**config.mk**
```make
export PLATFORM = ihp-sg13g2
export DESIGN_NAME = ram_byte_access_seq_flat
export DESIGN_NICKNAME = d
export VERILOG_FILES = /design/src/rtl/ram_seq_pkg.sv /design/src/rtl/ram_byte_access_seq_if.sv /design/src/rtl/load_extend.sv /design/src/rtl/ram_byte_access_seq.sv /design/src/flat_wrapper.sv
export SDC_FILE = /design/constraint.sdc
export NUM_CORES = 1
export LEC_CHECK = 0
export BUFFER_PORTS_ARGS = -buffer_cell sg13g2_buf_2
export CORE_MARGIN = 20
export CORE_UTILIZATION = 25
export CTS_BUF_LIST = sg13g2_buf_8
export DETAILED_ROUTE_END_ITERATION = 7
export PLACE_DENSITY = 0.45
export SYNTH_ARGS = -nofsm -noshare
export SYNTH_HDL_FRONTEND = slang
export SYNTH_HIERARCHICAL = 1
export SYNTH_SLANG_ARGS = --single-unit
```
**constraint.sdc**
```tcl
create_clock -name clk -period 1.66 [get_ports clk]
set_clock_uncertainty 0.1 [all_clocks]
set_input_delay 0.332 -clock clk [delete_from_list [all_inputs] [get_ports clk]]
set_output_delay 0.332 -clock clk [all_outputs]
set_load 0.05 [all_outputs]
```
**src/rtl/ram_seq_pkg.sv**
```systemverilog
// rtl/ram_seq_pkg.sv - shared types and constants for the RAM byte-access sequencer
package ram_seq_pkg;
   typedef enum logic [1:0] {
      SZ_B   = 2'b00,
      SZ_H   = 2'b01,
      SZ_W   = 2'b10,
      SZ_ILL = 2'b11
   } mem_size_t;

   typedef enum logic [2:0] {
      IDLE,
      RD,
      RD_LAST,
      WR,
      RESP
   } seq_state_t;

   localparam int RAM_DEPTH  = 1536;
   localparam int BANK_BYTES = 512;

   // Byte count of an access; the illegal size reports 1 so range math stays harmless.
   function automatic logic [2:0] size_bytes(input mem_size_t sz);
      case (sz)
         SZ_H:    return 3'd2;
         SZ_W:    return 3'd4;
         default: return 3'd1;
      endcase
   endfunction
endpackage

```
**src/rtl/ram_byte_access_seq_if.sv**
```systemverilog
// rtl/ram_byte_access_seq_if.sv - CPU request/response and byte-RAM port bundle
interface ram_byte_access_seq_if #(
   parameter int ADDR_W = 11
);
   logic              req_valid;
   logic              req_ready;
   logic              req_we;
   logic [1:0]        req_size;
   logic              req_uns;
   logic [ADDR_W-1:0] req_addr;
   logic [31:0]       req_wdata;
   logic              rsp_valid;
   logic [31:0]       rsp_rdata;
   logic              rsp_err;
   logic              ram_re;
   logic [ADDR_W-1:0] ram_raddr;
   logic [7:0]        ram_rdata;
   logic              ram_we;
   logic [ADDR_W-1:0] ram_waddr;
   logic [7:0]        ram_wdata;

   modport master (
      output req_valid, req_we, req_size, req_uns, req_addr, req_wdata, ram_rdata,
      input  req_ready, rsp_valid, rsp_rdata, rsp_err,
      input  ram_re, ram_raddr, ram_we, ram_waddr, ram_wdata
   );

   modport slave (
      input  req_valid, req_we, req_size, req_uns, req_addr, req_wdata, ram_rdata,
      output req_ready, rsp_valid, rsp_rdata, rsp_err,
      output ram_re, ram_raddr, ram_we, ram_waddr, ram_wdata
   );
endinterface

```
**src/rtl/load_extend.sv**
```systemverilog
// rtl/load_extend.sv - sign/zero extension of assembled load data
module load_extend
   import ram_seq_pkg::*;
(
   input  logic [31:0] raw,
   input  mem_size_t   size,
   input  logic        uns,
   output logic [31:0] ext
);
   always_comb begin
      ext = raw;
      case (size)
         SZ_B:    ext = {{24{raw[7] & ~uns}}, raw[7:0]};
         SZ_H:    ext = {{16{raw[15] & ~uns}}, raw[15:0]};
         default: ext = raw;
      endcase
   end
endmodule

```
**src/rtl/ram_byte_access_seq.sv**
```systemverilog
// rtl/ram_byte_access_seq.sv - sequences CPU 8/16/32-bit loads/stores into byte RAM accesses
// Optional: MISALIGNED_ACCESS_EN makes unaligned half/word legal (loads run 2 cycles per byte).
module ram_byte_access_seq #(
   parameter int ADDR_W    = 11,
   parameter int RAM_DEPTH = ram_seq_pkg::RAM_DEPTH
) (
   input logic                  clk,
   input logic                  rst_n,
   ram_byte_access_seq_if.slave bus
);
   import ram_seq_pkg::*;

`ifdef MISALIGNED_ACCESS_EN
   localparam bit MIS_EN = 1'b1;
`else
   localparam bit MIS_EN = 1'b0;
`endif

   seq_state_t        state, state_nx;
   logic [1:0]        cnt, last_idx, cap_idx;
   logic              cnt_inc, cap_en, phase, phase_nx;
   logic [ADDR_W-1:0] base;
   logic              we_r, uns_r, err_r, mis_r;
   mem_size_t         size_r;
   logic [31:0]       wdata_r, data_r, ext_data;

   mem_size_t         req_sz;
   logic [2:0]        req_n;
   logic [ADDR_W:0]   req_end;
   logic              req_mis, req_oor, req_err, accept;

   always_comb begin
      req_sz  = mem_size_t'(bus.req_size);
      req_n   = size_bytes(req_sz);
      req_mis = (req_sz == SZ_H && bus.req_addr[0]) ||
                (req_sz == SZ_W && bus.req_addr[1:0] != 2'b00);
      req_end = {1'b0, bus.req_addr} + (ADDR_W+1)'(req_n - 3'd1);
      req_oor = req_end >= (ADDR_W+1)'(RAM_DEPTH);
      req_err = (req_sz == SZ_ILL) || req_oor || (req_mis && !MIS_EN);
      accept  = bus.req_valid && (state == IDLE);
   end

   load_extend u_load_extend (
      .raw  (data_r),
      .size (size_r),
      .uns  (uns_r),
      .ext  (ext_data)
   );

   always_comb begin
      state_nx      = state;
      cnt_inc       = 1'b0;
      cap_en        = 1'b0;
      cap_idx       = cnt;
      phase_nx      = phase;
      bus.req_ready = 1'b0;
      bus.rsp_valid = 1'b0;
      bus.rsp_rdata = '0;
      bus.rsp_err   = 1'b0;
      bus.ram_re    = 1'b0;
      bus.ram_raddr = '0;
      bus.ram_we    = 1'b0;
      bus.ram_waddr = '0;
      bus.ram_wdata = '0;
      case (state)
         IDLE: begin
            bus.req_ready = 1'b1;
            if (bus.req_valid)
               state_nx = req_err ? RESP : (bus.req_we ? WR : RD);
         end
         RD: begin
            bus.ram_re    = 1'b1;
            bus.ram_raddr = base + ADDR_W'(cnt);
            if (mis_r) begin
               // Unpipelined: issue on phase 0, capture with the address held on phase 1.
               if (phase) begin
                  cap_en = 1'b1;
                  if (cnt == last_idx) state_nx = RESP;
                  else                 cnt_inc  = 1'b1;
               end
               phase_nx = ~phase;
            end else begin
               if (cnt != 2'd0) begin
                  cap_en  = 1'b1;
                  cap_idx = cnt - 2'd1;
               end
               if (cnt == last_idx) state_nx = RD_LAST;
               else                 cnt_inc  = 1'b1;
            end
         end
         RD_LAST: begin
            bus.ram_re    = 1'b1;
            bus.ram_raddr = base + ADDR_W'(last_idx);
            cap_en        = 1'b1;
            cap_idx       = last_idx;
            state_nx      = RESP;
         end
         WR: begin
            bus.ram_we    = 1'b1;
            bus.ram_waddr = base + ADDR_W'(cnt);
            bus.ram_wdata = wdata_r[{cnt, 3'b000} +: 8];
            if (cnt == last_idx) state_nx = RESP;
            else                 cnt_inc  = 1'b1;
         end
         RESP: begin
            bus.rsp_valid = 1'b1;
            bus.rsp_err   = err_r;
            bus.rsp_rdata = (err_r || we_r) ? 32'h0 : ext_data;
            state_nx      = IDLE;
         end
         default: state_nx = IDLE;
      endcase
   end

   always_ff @(posedge clk) begin
      if (!rst_n) begin
         state    <= IDLE;
         cnt      <= 2'd0;
         last_idx <= 2'd0;
         phase    <= 1'b0;
         base     <= '0;
         we_r     <= 1'b0;
         uns_r    <= 1'b0;
         err_r    <= 1'b0;
         mis_r    <= 1'b0;
         size_r   <= SZ_B;
         wdata_r  <= 32'h0;
         data_r   <= 32'h0;
      end else begin
         state <= state_nx;
         if (accept) begin
            cnt      <= 2'd0;
            last_idx <= 2'(req_n - 3'd1);
            phase    <= 1'b0;
            base     <= bus.req_addr;
            we_r     <= bus.req_we;
            uns_r    <= bus.req_uns;
            err_r    <= req_err;
            mis_r    <= req_mis && MIS_EN;
            size_r   <= req_sz;
            wdata_r  <= bus.req_wdata;
            data_r   <= 32'h0;
         end else begin
            phase <= phase_nx;
            if (cnt_inc) cnt <= cnt + 2'd1;
            if (cap_en)  data_r[{cap_idx, 3'b000} +: 8] <= bus.ram_rdata;
         end
      end
   end
endmodule

```
**src/flat_wrapper.sv**
```systemverilog
// flat-port wrapper written by rule: the top's interface ports become plain ports
module ram_byte_access_seq_flat import ram_seq_pkg::*;
#(
   parameter int ADDR_W    = 11,
   parameter int RAM_DEPTH = ram_seq_pkg::RAM_DEPTH
)
  (clk, rst_n, bus_req_valid, bus_req_we, bus_req_size, bus_req_uns, bus_req_addr, bus_req_wdata, bus_ram_rdata, bus_req_ready, bus_rsp_valid, bus_rsp_rdata, bus_rsp_err, bus_ram_re, bus_ram_raddr, bus_ram_we, bus_ram_waddr, bus_ram_wdata);
  ram_byte_access_seq_if #(.ADDR_W(ADDR_W)) bus_i ();
  input logic clk;
  input logic rst_n;
  input wire logic [$bits(bus_i.req_valid)-1:0] bus_req_valid;
  input wire logic [$bits(bus_i.req_we)-1:0] bus_req_we;
  input wire logic [$bits(bus_i.req_size)-1:0] bus_req_size;
  input wire logic [$bits(bus_i.req_uns)-1:0] bus_req_uns;
  input wire logic [$bits(bus_i.req_addr)-1:0] bus_req_addr;
  input wire logic [$bits(bus_i.req_wdata)-1:0] bus_req_wdata;
  input wire logic [$bits(bus_i.ram_rdata)-1:0] bus_ram_rdata;
  output wire logic [$bits(bus_i.req_ready)-1:0] bus_req_ready;
  output wire logic [$bits(bus_i.rsp_valid)-1:0] bus_rsp_valid;
  output wire logic [$bits(bus_i.rsp_rdata)-1:0] bus_rsp_rdata;
  output wire logic [$bits(bus_i.rsp_err)-1:0] bus_rsp_err;
  output wire logic [$bits(bus_i.ram_re)-1:0] bus_ram_re;
  output wire logic [$bits(bus_i.ram_raddr)-1:0] bus_ram_raddr;
  output wire logic [$bits(bus_i.ram_we)-1:0] bus_ram_we;
  output wire logic [$bits(bus_i.ram_waddr)-1:0] bus_ram_waddr;
  output wire logic [$bits(bus_i.ram_wdata)-1:0] bus_ram_wdata;
  assign bus_i.req_valid = bus_req_valid;
  assign bus_i.req_we = bus_req_we;
  assign bus_i.req_size = bus_req_size;
  assign bus_i.req_uns = bus_req_uns;
  assign bus_i.req_addr = bus_req_addr;
  assign bus_i.req_wdata = bus_req_wdata;
  assign bus_i.ram_rdata = bus_ram_rdata;
  assign bus_req_ready = bus_i.req_ready;
  assign bus_rsp_valid = bus_i.rsp_valid;
  assign bus_rsp_rdata = bus_i.rsp_rdata;
  assign bus_rsp_err = bus_i.rsp_err;
  assign bus_ram_re = bus_i.ram_re;
  assign bus_ram_raddr = bus_i.ram_raddr;
  assign bus_ram_we = bus_i.ram_we;
  assign bus_ram_waddr = bus_i.ram_waddr;
  assign bus_ram_wdata = bus_i.ram_wdata;
  ram_byte_access_seq #(.ADDR_W(ADDR_W), .RAM_DEPTH(RAM_DEPTH)) u_core (.clk(clk), .rst_n(rst_n), .bus(bus_i));
endmodule
```
==> results of run 1 <==
## path summary, 6_finish.rpt
path / start / slack (ns) / end / cells after the start
worst max-delay path: u_core/base[1] / -0.06 / bus_ram_raddr[3] / 7
worst min register to register: u_core/data_r[4] / 0.19 / u_core/data_r[4] / 2
worst max register to register: u_core/state[1] / 0.17 / u_core/wdata_r[1] / 9
worst min-delay path: bus_req_wdata[14] / 0.17 / u_core/wdata_r[14] / 3
## timing repair
item	4_1_cts	5_1_grt
gates resized for setup	85	87
pin swaps	22	23
endpoints found under the setup margin	62	66
hold buffers	0	0
setup buffers	20	6
## report_power, final
group          internal, mW  total [mW]  switching (mW)
logic                 0.289       0.667           0.378
registers              2.97        3.02          0.0476
clock network         0.762        1.35           0.583
## through the flow
stage	TNS [ns]	util (%)	worst slack (ns)
5_1_grt	-2.18	33.9	-0.175
6_report	-0.384	33.9	-0.0634
2_1_floorplan	0	-	0.0657
3_5_place_dp	0	29.6	0.0761
4_1_cts	-0.348	32.3	-0.0510
3_3_place_gp	0	29.6	0.0466
## area by class of cell
| cell class | count | area (um^2) |
|---|---|---|
| Fill cell | 2604 | 25900 |
| Clock inverter | 9 | 49.0 |
| Timing Repair Buffer | 241 | 2910 |
| Clock buffer | 17 | 401 |
| Multi-Input combinational cell | 461 | 4950 |
| Tie cell | 87 | 631 |
| Sequential cell | 87 | 4280 |
| Inverter | 15 | 88.9 |
## worst max-delay path, stage by stage (launching register included)
cell and delay, ns:
dfrbpq_2 0.21, a22oi_1 0.19, nor2_2 0.10, a22oi_1 0.18, buf_1 0.13, nor3_2 0.03, a21o_1 0.12, buf_4 0.11
## layout by cell type (no fill, tap or decap), types with 3 or more instances in the layout
master	count
nor2_2	19
or2_1	3
nor3_2	9
nand2b_1	22
inv_2	4
xnor2_1	12
nand2_1	72
mux4_1	8
mux2_1	27
and2_1	50
buf_4	19
xor2_1	6
buf_1	92
inv_1	20
buf_8	71
dfrbpq_1	76
nand4_1	4
nor2b_1	18
nor3_1	4
nor2_1	12
o21ai_1	14
nand2_2	3
a22oi_1	9
dfrbpq_2	11
nand3_1	50
a21oi_1	68
and3_1	3
a21o_1	21
a21oi_2	4
tiehi	87
buf_2	76
or3_1	3
nor2b_2	10
## registers in the layout, summed over array words and instances, names as in the netlist
name and flops:
u_core/state 3, u_core/data_r 32, u_core/err_r 1, u_core/we_r 1, u_core/wdata_r 32, u_core/base 11, u_core/size_r 2, u_core/uns_r 1
u_core/last_idx 2, u_core/cnt 2
## kinds of logic after synthesis
logic type / Yosys count / synth area share [%]
compound gates: 117 / 11.7
xor+xnor: 18 / 2.61
buf+inv: 85 / 9.61
flops: 87 / 42.5
mux: 36 / 8.13
other cells: 1 / 0.0724
simple gates: 290 / 25.4
## synth_stat cells (14+ instances only)
| library cell | n | share of area (%) |
|---|---|---|
| nand3_1 | 50 | 4.5 |
| buf_2 | 17 | 1.5 |
| inv_1 | 14 | 0.76 |
| nand2b_1 | 22 | 2.0 |
| nor2_1 | 28 | 2.0 |
| dfrbpq_1 | 87 | 43 |
| nor2b_1 | 28 | 2.5 |
| and2_1 | 51 | 4.6 |
| a21o_1 | 21 | 2.7 |
| nand2_1 | 75 | 5.4 |
| o21ai_1 | 14 | 1.3 |
| a21oi_1 | 70 | 6.3 |
| buf_8 | 16 | 3.8 |
| buf_1 | 26 | 1.9 |
| mux2_1 | 27 | 4.9 |
## per-layer routing
layer	GRT usage, %	wire (um)	share of wire [%]	vias up
Metal1	-	-	-	2678
Metal2	12.8	12500	53	2069
Metal3	9.34	10800	46	33
Metal4	0	311	1.3	0
Metal5	0	0	0	-
==> results.sh, run 1 <==
export IMPL_outcome="finished with violations"
export IMPL_violations="max-fanout violations, negative setup slack"
export IMPL_via_per_inst=5.21
export IMPL_power_density_mw_per_mm2=378
export IMPL_fmax_ghz=0.580
export IMPL_synth_flop_cell="dfrbpq_1"
export IMPL_fp_dieArea_mm2=0.0577
export IMPL_drc=0
export IMPL_timing_hold_ws_ns=0.172
export IMPL_drt_wl_total_um=23600
export IMPL_peakVddDrop_uv=8560
export IMPL_initial_core_util_pct=25.5
export IMPL_cp_arrival_ns=1.29
export IMPL_synth_area_mm2=0.0100
export IMPL_core_mm2=0.0392
export IMPL_clk_latency_ns=0.23
export IMPL_nets=968
export IMPL_clkTransAtPathRegs_ns=0.03
export IMPL_gr_total_overflow=0
export IMPL_slew_headroom_pct=86.9
export IMPL_cts_tree="built"
export IMPL_die_h_um=240
export IMPL_cp_required_ns=1.23
export IMPL_crit_path_end_kind="output port"
export IMPL_wl_per_cell_um=25.8
export IMPL_power_mw=5.04
export IMPL_dp_cells=865
export IMPL_ios=125
export IMPL_hpwl_um=18800
export IMPL_synthToLayoutAreaGrowth_pct=32.7
export IMPL_place_area_mm2=0.0116
export IMPL_cts_buffers=17
export IMPL_firstDrtPassIters=4
export IMPL_grt_first_pass_wirelength_um=35500
export IMPL_portBuffers=124
export IMPL_critPathKind="reg -> out"
export IMPL_yosysSeqAreaShare_pct=42.5
export IMPL_synth_warnings=5
export IMPL_fin_crit_sh_pct=104
export IMPL_grt_usage_pct=5.46
export IMPL_antenna_found_initial=0
export IMPL_synth_seq_cells=87
export IMPL_synthCells=634
export IMPL_root_buffer="buf_8"
export IMPL_drv_slew=0
export IMPL_die_x_um=240
export IMPL_antenna_cells=0
export IMPL_dr_total_vias=4780
export IMPL_instances_no_fill=917
export IMPL_cts_buffer_depth=2
export IMPL_ant_nets=0
export IMPL_setup_violations=10
export IMPL_layout_setup_ws_ns=-0.0634
export IMPL_cts_htree_levels=4
export IMPL_hold_violations=0
export IMPL_min_path_type="in -> reg"
export IMPL_clkSinkCount=87
export IMPL_p_leak_nw=1700
export IMPL_tightest_slew_ns=0.329
export IMPL_postSynthAreaPerCell_um2=15.8
export IMPL_dr_first_iter_drc_count=165
export IMPL_grt_max_degree=17
export IMPL_start_kind="flip-flop"
export IMPL_drive_gt1_share_pct=25.2
export IMPL_grt_pass1_vias=5180
export IMPL_place_gp_congestion=0.522
export IMPL_crit_fanout=6
export IMPL_min_period_ns=1.72
export IMPL_drv_fanout=1
export IMPL_synth_cell_type_count=36
export IMPL_rsz0062_at_grt="yes"
export IMPL_maxCapViolCount=0
export IMPL_nWellTaps=0
export IMPL_stdcell_area_mm2=0.0133
export IMPL_num_rows=52
Power figures use the tool's default switching activity.
==> run 2: changes to the inputs <==
SKIP_CTS_REPAIR_TIMING = 1   (was not set)
==> results.sh, run 2 (same netlist as run 1, synthesis figures left out) <==
export IMPL_fin_crit_sh_pct=103
export IMPL_power_density_mw_per_mm2=380
export IMPL_grt_max_degree=17
export IMPL_mostFrequentLayoutCells="93 x buf_1, 87 x tiehi, 83 x buf_2, 75 x dfrbpq_1, 73 x nand2_1"
export IMPL_num_rows=52
export IMPL_crit_path_end_kind="output port"
export IMPL_cp_required_ns=1.23
export IMPL_antenna_cells=0
export IMPL_ant_nets=0
export IMPL_clkTransAtPathRegs_ns=0.03
export IMPL_synthToLayoutAreaGrowth_pct=32.3
export IMPL_cts_buffers=17
export IMPL_drv_fanout=1
export IMPL_min_path_type="in -> reg"
export IMPL_cts_htree_levels=4
export IMPL_r2r_cells=8
export IMPL_dr_first_iter_drc_count=203
export IMPL_grt_usage_pct=5.36
export IMPL_slew_headroom_pct=86.6
export IMPL_outcome="finished with violations"
export IMPL_setup_violations=10
export IMPL_die_x_um=240
export IMPL_cts_buffer_depth=2
export IMPL_grt_pass1_vias=5100
export IMPL_cts_tree="built"
export IMPL_clk_latency_ns=0.23
export IMPL_antenna_found_initial=0
export IMPL_clkSinkCount=87
export IMPL_start_kind="flip-flop"
export IMPL_root_buffer="buf_8"
export IMPL_hpwl_um=18800
export IMPL_peakVddDrop_uv=8590
export IMPL_rsz0062_at_grt="yes"
export IMPL_whs_path_depth=3
export IMPL_drive_gt1_share_pct=24.9
export IMPL_place_gp_congestion=0.522
export IMPL_nWellTaps=0
export IMPL_ios=125
export IMPL_maxCapViolCount=0
export IMPL_drt_wl_total_um=23600
export IMPL_timing_hold_ws_ns=0.172
export IMPL_fmax_ghz=0.585
export IMPL_reg_top3="u_core/data_r: 32 flops, u_core/wdata_r: 32 flops, u_core/base: 11 flops"
export IMPL_cp_arrival_ns=1.28
export IMPL_layout_setup_ws_ns=-0.0504
export IMPL_critPathKind="reg -> out"
export IMPL_mostFrequentLayoutCell="buf_1"
export IMPL_initial_core_util_pct=25.5
export IMPL_place_ws_ns=0.0761
export IMPL_firstDrtPassIters=4
export IMPL_min_period_ns=1.71
export IMPL_nets=971
export IMPL_tns_ns=-0.281
export IMPL_drc=0
export IMPL_portBuffers=124
export IMPL_dr_total_vias=4801
export IMPL_die_h_um=240
export IMPL_p_leak_nw=1700
export IMPL_tightest_slew_ns=0.336
export IMPL_crit_fanout=6
export IMPL_via_per_inst=5.22
export IMPL_wl_per_cell_um=25.7
export IMPL_grt_first_pass_wirelength_um=34700
export IMPL_hold_violations=0
export IMPL_drv_slew=0
export IMPL_fp_dieArea_mm2=0.0577
export IMPL_core_mm2=0.0392
export IMPL_violations="max-fanout violations, negative setup slack"
export IMPL_gr_total_overflow=0
[run 2: cell types whose count changed in the layout (fill, tap and decap cells not counted), sizes merged]
cell / change
buf: +3
[run 2: metal layers]
metal   global-route usage [%]  vias up  routed length (um)
Metal2                    12.5     2067               12500
Metal3                    9.28       51               10800
Metal4                       0        2                 283
Metal1                       -     2681                   -
Metal5                       0        -                   5
[run 2: area by class of cell]
class	count	area, um^2
Fill cell	2620	26000
Clock inverter	9	49.0
Tie cell	87	631
Sequential cell	87	4280
Clock buffer	17	401
Multi-Input combinational cell	461	4940
Inverter	15	87.1
Timing Repair Buffer	244	2870
[run 2: critical path, cell delays in order (launching register included)]
cell and delay [ns]:
dfrbpq_2 0.19, and3_1 0.14, nand4_1 0.16, buf_4 0.15, or4_1 0.20, o21ai_1 0.05
buf_4 0.15
[run 2: final timing paths]
| check | start | end | slack, ns |
|---|---|---|---|
| max reg2reg | u_core/state[1] | u_core/base[5] | 0.17 |
| min | bus_req_wdata[14] | u_core/wdata_r[14] | 0.17 |
| max | u_core/base[4] | bus_ram_raddr[10] | -0.05 |
| min reg2reg | u_core/data_r[1] | u_core/data_r[1] | 0.19 |
[run 2: through the flow]
stage	instances	total power, mW	instance area (um^2)	util, %
3_3_place_gp	865	3.64	11600	29.6
2_1_floorplan	720	3.48	10700	-
6_report	920	5.03	13300	33.8
4_1_cts	891	5.00	12100	30.7
5_1_grt	920	5.24	13300	33.8
3_5_place_dp	865	3.64	11600	29.6
[run 2: power by group]
part | total (mW) | switching, mW | internal [mW]
Sequential | 3.02 | 0.0492 | 2.98
Combinational | 0.662 | 0.377 | 0.284
Clock | 1.35 | 0.582 | 0.762
==> run 3: changes to the inputs <==
RECOVER_POWER = 100   (was not set)
==> results.sh, run 3 (same netlist as run 1, synthesis figures left out) <==
export IMPL_outcome="finished with violations"
export IMPL_violations="max-fanout violations, negative setup slack"
export IMPL_fin_crit_sh_pct=103
export IMPL_place_ws_ns=0.0761
export IMPL_gr_total_overflow=0
export IMPL_p_leak_nw=1700
export IMPL_hold_violations=0
export IMPL_critPathKind="reg -> out"
export IMPL_cts_buffers=17
export IMPL_clkSinkCount=87
export IMPL_hpwl_um=18800
export IMPL_peakVddDrop_uv=8510
export IMPL_synthToLayoutAreaGrowth_pct=32.0
export IMPL_ant_nets=0
export IMPL_timing_hold_ws_ns=0.172
export IMPL_via_per_inst=5.21
export IMPL_drive_gt1_share_pct=23.9
export IMPL_cp_required_ns=1.23
export IMPL_die_h_um=240
export IMPL_metal4_length_um=196
export IMPL_multi_input_area_mm2=0.00493
export IMPL_wl_metal3_um=10800
export IMPL_drv_fanout=1
export IMPL_root_buffer="buf_8"
export IMPL_regArea_mm2=0.00428
export IMPL_fmax_ghz=0.585
export IMPL_crit_path_end_kind="output port"
export IMPL_slew_headroom_pct=86.4
export IMPL_rsz0062_at_grt="yes"
export IMPL_cpMostUsedCell="buf_4"
export IMPL_crit_fanout=6
export IMPL_grt_first_pass_wirelength_um=34700
export IMPL_maxCapViolCount=0
export IMPL_die_x_um=240
export IMPL_path_cells="and3_1 > nand4_1 > buf_4 > or4_1 > o21ai_1 > buf_4"
export IMPL_drt_wl_total_um=23700
export IMPL_antenna_found_initial=0
export IMPL_drc=0
export IMPL_grt_pass1_vias=5100
export IMPL_drv_slew=0
export IMPL_fp_dieArea_mm2=0.0577
export IMPL_cts_htree_levels=4
export IMPL_clk_latency_ns=0.23
export IMPL_cts_buffer_depth=2
export IMPL_ios=125
export IMPL_min_period_ns=1.71
export IMPL_cts_tree="built"
export IMPL_dr_first_iter_drc_count=214
export IMPL_core_mm2=0.0392
export IMPL_firstDrtPassIters=4
export IMPL_clkTransAtPathRegs_ns=0.03
export IMPL_reg_top3="u_core/data_r: 32 flops, u_core/wdata_r: 32 flops, u_core/base: 11 flops"
export IMPL_start_kind="flip-flop"
export IMPL_wl_metal2_um=12600
export IMPL_mostFrequentLayoutCell="buf_1"
export IMPL_max_stage_delay_ns=0.20
export IMPL_initial_core_util_pct=25.5
export IMPL_nFillCells=2622
export IMPL_grt_max_degree=17
export IMPL_power_density_mw_per_mm2=380
export IMPL_wl_per_cell_um=25.7
export IMPL_layout_setup_ws_ns=-0.0506
export IMPL_num_rows=52
export IMPL_cp_arrival_ns=1.28
export IMPL_portBuffers=124
export IMPL_min_path_type="in -> reg"
export IMPL_nets=971
export IMPL_antenna_cells=0
export IMPL_grt_usage_pct=5.36
export IMPL_setup_violations=10
export IMPL_slowest_stage="or4_1"
export IMPL_place_gp_congestion=0.522
export IMPL_dr_total_vias=4791
export IMPL_highest_layer="Metal5"
export IMPL_nWellTaps=0
export IMPL_mostFrequentLayoutCells="100 x buf_1, 87 x tiehi, 77 x buf_2, 76 x dfrbpq_1, 73 x nand2_1"
export IMPL_tightest_slew_ns=0.342
-- run 3: changes by cell type in the layout (fill, tap and decap cells not counted) --
cell,previous run,this run
buf_4,23,22
nor3_2,9,8
dfrbpq_1,75,76
buf_1,93,100
buf_2,83,77
nor3_1,4,5
dfrbpq_2,12,11
-- run 3: cell type report --
cell class,count,area share [%]
repair buffers,244,21.5
multi-input cells,461,37.3
tie cells,87,4.77
inverters,15,0.658
flip-flops and latches,87,32.4
clock buffers,17,3.03
clock inverters,9,0.370
-- run 3: worst paths after layout --
check                    from            endpoint  slack (ns)  depth (start not counted)
max            u_core/base[4]   bus_ram_raddr[10]       -0.05                          6
min           bus_req_addr[7]      u_core/base[7]        0.17                          3
max reg2reg   u_core/state[1]  u_core/wdata_r[16]        0.05                          8
min reg2reg  u_core/data_r[1]    u_core/data_r[1]        0.19                          2
-- run 3: worst max-delay path: cells and delay by family, from the launching register on --
| kind | cells | cell delay (ns) |
|---|---|---|
| buffers and inverters | 2 | 0.29 |
| AND/OR/NAND/NOR | 3 | 0.50 |
| flip-flops | 1 | 0.19 |
| AO/OA/AOI/OAI | 1 | 0.05 |
-- run 3: where the power goes --
| part | switching, mW | internal, mW | total, mW |
|---|---|---|---|
| Clock | 0.581 | 0.762 | 1.34 |
| Sequential | 0.0492 | 2.97 | 3.02 |
| Combinational | 0.376 | 0.281 | 0.657 |
-- run 3: per-stage QoR --
| step | setup TNS, ns | power [mW] | cells | cell area, um^2 | util (%) |
|---|---|---|---|---|---|
| 2_1_floorplan | 0 | 3.48 | 720 | 10700 | - |
| 3_3_place_gp | 0 | 3.64 | 865 | 11600 | 29.6 |
| 3_5_place_dp | 0 | 3.64 | 865 | 11600 | 29.6 |
| 4_1_cts | -8.72 | 5.00 | 891 | 12100 | 30.7 |
| 5_1_grt | -5.28 | 5.24 | 920 | 13200 | 33.7 |
| 6_report | -0.292 | 5.03 | 920 | 13200 | 33.7 |
-- run 3: metal layers --
| metal | global-route usage, % | vias up |
|---|---|---|
| Metal2 | 12.5 | 2071 |
| Metal4 | 0 | 2 |
| Metal1 | - | 2681 |
| Metal5 | 0 | - |
| Metal3 | 9.28 | 37 |
